$ cat src/rtl/alu_arbiter.sv
// Round-robin arbiter that shares one combinational ALU between two requesters
// (req0 = execute stage, req1 = address/branch calc). Optional macro: ALU_PERF_CNT_EN.
module alu_arbiter #(
    parameter int DATA_WIDTH   = 16,
    parameter int FLAG_WIDTH   = 3,
    parameter int CNT_WIDTH    = 16,
    parameter int OPCODE_WIDTH = 4
) (
    input  logic                    clk,
    input  logic                    rst,
    input  logic                    req0_valid,
    output logic                    req0_ready,
    input  logic [DATA_WIDTH-1:0]   req0_a,
    input  logic [DATA_WIDTH-1:0]   req0_b,
    input  logic                    req0_cin,
    input  logic [OPCODE_WIDTH-1:0] req0_opcode,
    input  logic                    req0_mode,
    input  logic                    req1_valid,
    output logic                    req1_ready,
    input  logic [DATA_WIDTH-1:0]   req1_a,
    input  logic [DATA_WIDTH-1:0]   req1_b,
    input  logic                    req1_cin,
    input  logic [OPCODE_WIDTH-1:0] req1_opcode,
    input  logic                    req1_mode,
    output logic                    rsp0_valid,
    input  logic                    rsp0_ready,
    output logic                    rsp1_valid,
    input  logic                    rsp1_ready,
    output logic [DATA_WIDTH-1:0]   rsp_result,
    output logic [FLAG_WIDTH-1:0]   rsp_flag,
    output logic [DATA_WIDTH-1:0]   alu_in_a,
    output logic [DATA_WIDTH-1:0]   alu_in_b,
    output logic                    alu_cin,
    output logic [OPCODE_WIDTH-1:0] alu_opcode,
    output logic                    alu_mode,
    input  logic [DATA_WIDTH-1:0]   alu_out,
    input  logic [FLAG_WIDTH-1:0]   alu_out_flag
`ifdef ALU_PERF_CNT_EN
    ,
    output logic [CNT_WIDTH-1:0]    perf_cnt0,
    output logic [CNT_WIDTH-1:0]    perf_cnt1
`endif
);

    typedef enum logic [1:0] {IDLE, EXEC, RESP} state_t;

    state_t                  state, state_nxt;
    logic                    last_grant;
    logic                    grant_id;
    logic                    grant_en;
    logic                    grant_nxt;
    logic [DATA_WIDTH-1:0]   op_a, op_b;
    logic                    op_cin, op_mode;
    logic [OPCODE_WIDTH-1:0] op_opcode;

    always_ff @(posedge clk) begin
        if (rst) state <= IDLE;
        else     state <= state_nxt;
    end

    always_comb begin
        state_nxt  = state;
        grant_en   = 1'b0;
        grant_nxt  = last_grant;
        req0_ready = 1'b0;
        req1_ready = 1'b0;
        rsp0_valid = 1'b0;
        rsp1_valid = 1'b0;
        case (state)
            IDLE: begin
                // Contention goes to whoever was not granted last; a lone request always wins.
                if (!rst && (req0_valid || req1_valid)) begin
                    grant_en   = 1'b1;
                    grant_nxt  = (req0_valid && req1_valid) ? ~last_grant : req1_valid;
                    req0_ready = ~grant_nxt;
                    req1_ready = grant_nxt;
                    state_nxt  = EXEC;
                end
            end
            EXEC: state_nxt = RESP;
            RESP: begin
                rsp0_valid = ~grant_id;
                rsp1_valid = grant_id;
                if (grant_id ? rsp1_ready : rsp0_ready) state_nxt = IDLE;
            end
            default: state_nxt = IDLE;
        endcase
    end

    always_ff @(posedge clk) begin
        if (rst) begin
            last_grant <= 1'b1;
            grant_id   <= 1'b0;
            op_a       <= '0;
            op_b       <= '0;
            op_cin     <= 1'b0;
            op_opcode  <= '0;
            op_mode    <= 1'b0;
            rsp_result <= '0;
            rsp_flag   <= '0;
        end else begin
            if (grant_en) begin
                last_grant <= grant_nxt;
                grant_id   <= grant_nxt;
                op_a       <= grant_nxt ? req1_a      : req0_a;
                op_b       <= grant_nxt ? req1_b      : req0_b;
                op_cin     <= grant_nxt ? req1_cin    : req0_cin;
                op_opcode  <= grant_nxt ? req1_opcode : req0_opcode;
                op_mode    <= grant_nxt ? req1_mode   : req0_mode;
            end
            if (state == EXEC) begin
                rsp_result <= alu_out;
                rsp_flag   <= alu_out_flag;
            end
        end
    end

    assign alu_in_a   = op_a;
    assign alu_in_b   = op_b;
    assign alu_cin    = op_cin;
    assign alu_opcode = op_opcode;
    assign alu_mode   = op_mode;

`ifdef ALU_PERF_CNT_EN
    always_ff @(posedge clk) begin
        if (rst) begin
            perf_cnt0 <= '0;
            perf_cnt1 <= '0;
        end else begin
            if (rsp0_valid && rsp0_ready && perf_cnt0 != '1) perf_cnt0 <= perf_cnt0 + 1'b1;
            if (rsp1_valid && rsp1_ready && perf_cnt1 != '1) perf_cnt1 <= perf_cnt1 + 1'b1;
        end
    end
`endif

endmodule

$ cat config.mk
export PLATFORM = asap7
export DESIGN_NAME = alu_arbiter
export DESIGN_NICKNAME = d
export VERILOG_FILES = /design/src/rtl/alu_arbiter.sv
export SDC_FILE = /design/constraint.sdc
export NUM_CORES = 1
export LEC_CHECK = 0
export ABC_AREA = 0
export CAP_MARGIN = 25
export CORE_MARGIN = 2.5
export CORE_UTILIZATION = 57
export CORNER = WC
export CTS_BUF_LIST = BUFx16f_ASAP7_75t_R
export DETAILED_ROUTE_END_ITERATION = 7
export DONT_BUFFER_PORTS = 1
export GPL_TIMING_DRIVEN = 0
export PLACE_DENSITY = 0.77
export SLEW_MARGIN = 20
export SYNTH_ARGS = -nofsm -noshare
export SYNTH_HDL_FRONTEND = slang
export SYNTH_SLANG_ARGS = --single-unit
$ cat constraint.sdc
# times in ps, capacitances in fF
create_clock -name clk -period 410 [get_ports clk]
set_clock_uncertainty 15 [all_clocks]
set_input_delay 41 -clock clk [delete_from_list [all_inputs] [get_ports clk]]
set_output_delay 41 -clock clk [all_outputs]
set_load 0.5 [all_outputs]
==> flow_summary.yaml, run 1 <==
run_status:
  status: "finished clean"
detailed_routing:
  drt_iter0_markers: 96
  antenna_left: 0
  wl_m3_um: 481
  dr_wl_m4_um: 250
  via_per_inst: 7.31
  post_drt_wl_per_cell_um: 2.55
  drc: 0
  wl_m2_um: 418
  finalWirelength_mm: 1.31
  drtPass1Iterations: 3
  dr_total_vias: 3766
min_path:
  min_path_type: "input pin to flop"
  min_from: "rst"
worst_setup_path:
  worstSetupPathType: "flop to flop"
  worstPathMaxFanout: 10
  cp.required_ps: 438
  reg2reg_from: "state[0]"
  cp_cell_sequence: "AND2x4 > AND2x4 > NAND2x2 > INVx3 > BUFx3 > BUFx3 > NOR2x1 > OA21x2"
  r2r_setup_slack_ps: 8
  arrival_ps: 429
  startpoint: "state[0]"
  start_kind: "flop"
  end_kind: "flop"
  crit_path_max_incr_delay_ps: 88
  cp_slowest_cell: "DFFHQNx1"
timing:
  tightest_slew_ps: 86.7
  setup_tns_ps: 0
  drv_slew: 0
  period_share: 0.979
  setup_viol: 0
  fmax_ghz: 2.49
  rsz0062_at_grt: "yes"
  hold_violations: 0
  period_needed_ps: 402
  slew_headroom: 0.729
  holdWs_ps: 5.01
pwr:
  p_sw_frac: 0.235
  power.switching_uw: 104
  p_total_uw: 440
  p_per_area_nw_per_um2: 7910
  vdd_ir_drop_max_uv: 3160
  p_comb_frac: 0.188
  power_frac_seq: 0.369
  clkPwrFrac: 0.443
  p_leak_nw: 762
  intPower_uw: 336
layout:
  drive_above_1_share: 0.483
  fillerInstances: 470
  layoutNonFillerInstCount: 515
  area_delta_synth_final_pct: 11.6
  antenna_cells: 0
  postLayoutCoreUtil: 0.673
  layout_common_cells: "OA21x2, INVx1, DFFHQNx1"
  multi_input_area_um2: 24.8
  seqCellArea_um2: 17.8
  final_common_cell: "OA21x2"
  fin_nets: 545
clocking:
  clk_latency_ps: 64
  path_clk_slew_ps: 13
  cts_sinks: 61
  cts_tree: "built"
  numCtsBuffers: 9
  cts.path.max_buffers: 2
  clock-root-buffer: "BUFx16f"
  htreeDepth: 3
flow_run:
  cap_violations: 0
yosys:
  synthSimpleGateAreaFrac: 0.161
  syn_area_um2: 49.9
  synth-async-reset-ratio: 0
  synth-compound-area-share: 0.336
  ys_warn_count: 1
  syn_area_per_cell_um2: 0.116
  synth_top_area_share: 0.357
  syn-num-nets: 531
  ys.flop_type: "DFFHQNx1"
  ys_seq_area_frac: 0.357
  synth.distinct_cells: 24
  synthTopCellsByArea: "DFFHQNx1, OA21x2, OA211x2, BUFx2, NOR2x1"
  synth_adder_area_share: 0
  yosysTopAreaCell: "DFFHQNx1"
  synth_comb_area_leader: "compound AO/OA/AOI/OAI gates"
  synthCells: 430
  ys_seq_elements: 61
  synth_xor_area_frac: 0
placed_design:
  place.gp.congestion: 0.546
  post-dp-hpwl_mm: 1.08
  post-place-cells: 496
  portBuffers: 0
floorplanning:
  die_y_um: 14.4
  placementRows: 33
  die_x_um: 14.4
  initial_core_util: 0.603
  die_area_um2: 206
  io_pins: 162
  fp.coreArea_um2: 82.8
grt:
  grt_pass1_wl_mm: 1.90
  first_global_vias: 3496
  grt_max_degree: 11
  grtUsageTotal: 0.0733
  grt.overflow.total: 0
[cell usage after synthesis (2+ instances only)]
master,number
BUFx3,7
AND3x1,2
DFFHQNx1,61
NOR2x1,39
INVx1,64
OR3x1,38
OA21x2,78
BUFx2,48
OA211x2,57
AND2x4,2
AO21x1,19
NAND2x1,3
[sequential cells by signal, indices dropped and copies added (netlist names)]
signal,cells
last_grant,1
rsp_result,16
alu_mode,1
grant_id,1
rsp_flag,3
alu_cin,1
alu_in_a,16
alu_opcode,4
alu_in_b,16
state,2
[metrics by stage]
stage / setup WS (ps) / cell area (µm²)
after floorplan: 15.3 / 49.9
after global placement: -10.7 / 51.8
after detailed placement: -14.6 / 51.8
after CTS: 2.77 / 55.5
after global routing: -3.53 / 55.7
final: 8.45 / 55.7
[power by group through the flow]
stage | sequential (mW) | combinational (mW) | clock, mW
floorplan | 0.165 | 0.0737 | 0
global placement | 0.166 | 0.0813 | 0
detailed placement | 0.166 | 0.0824 | 0
CTS | 0.163 | 0.0832 | 0.196
global route | 0.163 | 0.0875 | 0.202
finish | 0.163 | 0.0827 | 0.195
[critical path, delay by kind of cell (launching register included)]
| kind | cells | cell delay, ps |
|---|---|---|
| AO/OA/AOI/OAI | 1 | 34 |
| buffers and inverters | 3 | 118 |
| flip-flops | 1 | 88 |
| AND/OR/NAND/NOR | 4 | 123 |
[worst paths after layout]
check / endpoint / depth (start not counted)
worst max-delay path: alu_in_a[15] / 8
worst min-delay path: state[1] / 3
worst max register to register: alu_in_a[15] / 8
worst min register to register: alu_in_b[1] / 2
[routing by layer]
layer,global-route usage,part of all wire,vias to the layer above
M1,-,-,1458
M2,0.134,0.32,1887
M3,0.113,0.37,320
M4,0.0668,0.19,99
M5,0.0553,0.12,2
M6,0,0,0
M7,0,0,-
[repair_timing]
action | 4_1_cts | 5_1_grt
gates cloned | 0 | 0
hold endpoints to repair | 2 | 0
pin swaps | 0 | 0
setup buffers | 0 | 2
resized for setup | 3 | 2
hold buffers | 2 | 0
setup endpoints to repair | 20 | 38
[final cells by class]
type / count / area share
Buffer: 56 / 0.0793
Clock buffer: 10 / 0.0576
Clock inverter: 6 / 0.00602
Inverter: 66 / 0.0526
Multi-Input combinational cell: 246 / 0.445
Sequential cell: 61 / 0.319
Tap cell: 66 / 0.0346
Timing Repair Buffer: 4 / 0.00524
[kinds of logic (layout without fill, tap and decap cells)]
group	count (synthesis)	after routing
AO/OA/AOI/OAI	157	157
flip-flops	61	61
AND/OR/NAND/NOR	89	89
buffers and inverters	123	142
No activity file was read; power rests on OpenSTA's default activity.
==> run 2, diff against run 1 <==
ABC_AREA = 1   (was 0)
PLACE_DENSITY = not set   (was 0.77)
PLACE_DENSITY_LB_ADDON = 0.2   (was not set)
REMOVE_ABC_BUFFERS = 1   (was not set)
==> run 2 against run 1 <==
The run now ends with negative hold slack unresolved. Clock power fell by 7%. Power fell by 0.34%. Die area fell by 4.4%. Non-clock buffer count rose by 64. Cell count rose by 5.0%. Sequential cell count did not move. Setup slack improved by 6.9 ps. Critical endpoint is now req0_ready. Largest power group unchanged.
==> flow_summary.yaml, run 2 <==
clocking:
  cts.path.max_buffers: 2
  cts_tree: "built"
  path_clk_slew_ps: 14
  htreeDepth: 3
  clock-root-buffer: "BUFx16f"
  clk_latency_ps: 64
  cts_sinks: 61
  numCtsBuffers: 9
floorplanning:
  initial_core_util: 0.601
  placementRows: 32
  die_area_um2: 197
  die_y_um: 14.0
  io_pins: 162
  die_x_um: 14.0
  fp.coreArea_um2: 77.4
min_path:
  min_from: "req1_a[7]"
  hold_end: "alu_in_a[7]"
  min_path_type: "input pin to flop"
  min_path_cells: 3
yosys:
  ys_seq_area_frac: 0.382
  ys_warn_count: 1
  synth_most_common_cell: "INVx1"
  ys.flop_type: "DFFHQNx1"
  synth_top_area_share: 0.382
  synth-async-reset-ratio: 0
  syn_area_um2: 46.5
  synthTopCellsByArea: "DFFHQNx1, NAND2x1, OAI21x1, AOI21x1, OA21x2"
  ys_seq_elements: 61
  synth.distinct_cells: 18
  syn_area_per_cell_um2: 0.121
  yosysTopAreaCell: "DFFHQNx1"
  synthCells: 384
  synth_common_cells: "INVx1, DFFHQNx1, NAND2x1, OAI21x1, AOI21x1"
pwr:
  vdd_ir_drop_max_uv: 2720
  p_total_uw: 439
  p_leak_nw: 714
  p_per_area_nw_per_um2: 7540
detailed_routing:
  wl_m2_um: 406
  via_per_inst: 6.57
  drt_iter0_markers: 83
  dr_total_vias: 3556
  antenna_left: 0
  drtPass1Iterations: 4
  wl_m3_um: 491
  drc: 0
  finalWirelength_mm: 1.29
  dr_wl_m4_um: 243
  post_drt_wl_per_cell_um: 2.38
worst_setup_path:
  r2r_cells: 10
  end_kind: "output port"
  worstPathMaxFanout: 21
  worstSetupPathType: "flop to output port"
  arrival_ps: 339
  startpoint: "state[1]"
  r2r_setup_slack_ps: 16
  start_kind: "flop"
  reg2reg_from: "state[0]"
  cp.required_ps: 354
  reg2reg_to: "alu_in_b[0]"
timing:
  tightest_slew_ps: 235
  period_needed_ps: 395
  setup_tns_ps: 0
  period_share: 0.963
  fmax_ghz: 2.53
  slew_headroom: 0.267
  hold_violations: 7
  drv_slew: 0
  holdWs_ps: -2.87
  rsz0062_at_grt: "no"
  setup_viol: 0
grt:
  first_global_vias: 2997
  grtUsageTotal: 0.0716
  grt_pass1_wl_mm: 1.72
  grt_max_degree: 42
  grt.overflow.total: 0
layout:
  layout_common_cells: "BUFx2, INVx1, DFFHQNx1"
  stdcell_area_um2: 58.2
  fillerInstances: 367
  area_delta_synth_final_pct: 25.1
  final_common_cell: "BUFx2"
  fin_nets: 573
  multi_input_area_um2: 22.0
  seqCellArea_um2: 17.8
  antenna_cells: 0
  drive_above_1_share: 0.430
run_status:
  violations: "negative hold slack"
  status: "complete, but fails checks"
placed_design:
  post-dp-hpwl_um: 915
  place.gp.congestion: 0.534
  placed_cell_area_um2: 45.8
  portBuffers: 0
flow_run:
  cap_violations: 0
## run 2: power breakdown
group	leakage (nW)	switching, mW	internal, mW
logic	481	0.0487	0.0444
registers	163	0.00525	0.158
clock network	68.6	0.0615	0.121
total	714	0.115	0.323
## run 2: worst max-delay path by stage
stage                       end  slack (ps)  depth (start not counted)
floorplan               alu_cin        -231                          6
global placement    alu_in_b[0]        -327                          6
detailed placement  alu_in_b[0]        -122                          8
CTS                 alu_in_b[0]         0.4                         10
global route         req0_ready           2                          5
finish               req0_ready          15                          5
## run 2: repair_timing
| item | in CTS | in global routing |
|---|---|---|
| setup endpoints to repair | 38 | 21 |
| resized for setup | 7 | 0 |
| hold buffers | 22 | 81 |
| gates cloned | 2 | 0 |
| pin swaps | 4 | 2 |
| hold endpoints to repair | 58 | 39 |
| setup buffers | 7 | 3 |
## run 2: area by class of cell
class,count,area share
Clock buffer,9,0.0496
Clock inverter,7,0.00702
Inverter,67,0.0521
Multi-Input combinational cell,208,0.377
Sequential cell,61,0.306
Tap cell,64,0.0321
Timing Repair Buffer,124,0.175
Timing Repair inverter,1,0.00100
## run 2: metal layers
metal,track usage,vias up,share of wire
M2,0.124,1768,0.32
M6,0,0,0
M1,-,1380,-
M5,0.0495,0,0.11
M3,0.114,301,0.38
M4,0.0737,107,0.19
M7,0,-,0
## run 2: stage by stage
stage               std cells  worst slack (ps)  utilization
floorplan                 335              -231            -
global placement          399              -327        0.575
detailed placement        408              -122        0.592
CTS                       455             0.437        0.665
global route              541              1.60        0.751
finish                    541              15.4        0.751
## run 2: worst max-delay path: stages (launching register included)
cell and delay, ps:
DFFHQNx1 89, NAND2x2 41, BUFx6f 35, NOR2x2 46, NAND2x1 39, INVx1 24
## run 2: cell families (layout without fill, tap and decap cells)
family                 after synthesis  in the layout  synth area share
AO/OA/AOI/OAI                      141            141             0.342
flip-flops                          61             61             0.382
AND/OR/NAND/NOR                     66             67             0.128
buffers and inverters              116            208             0.148
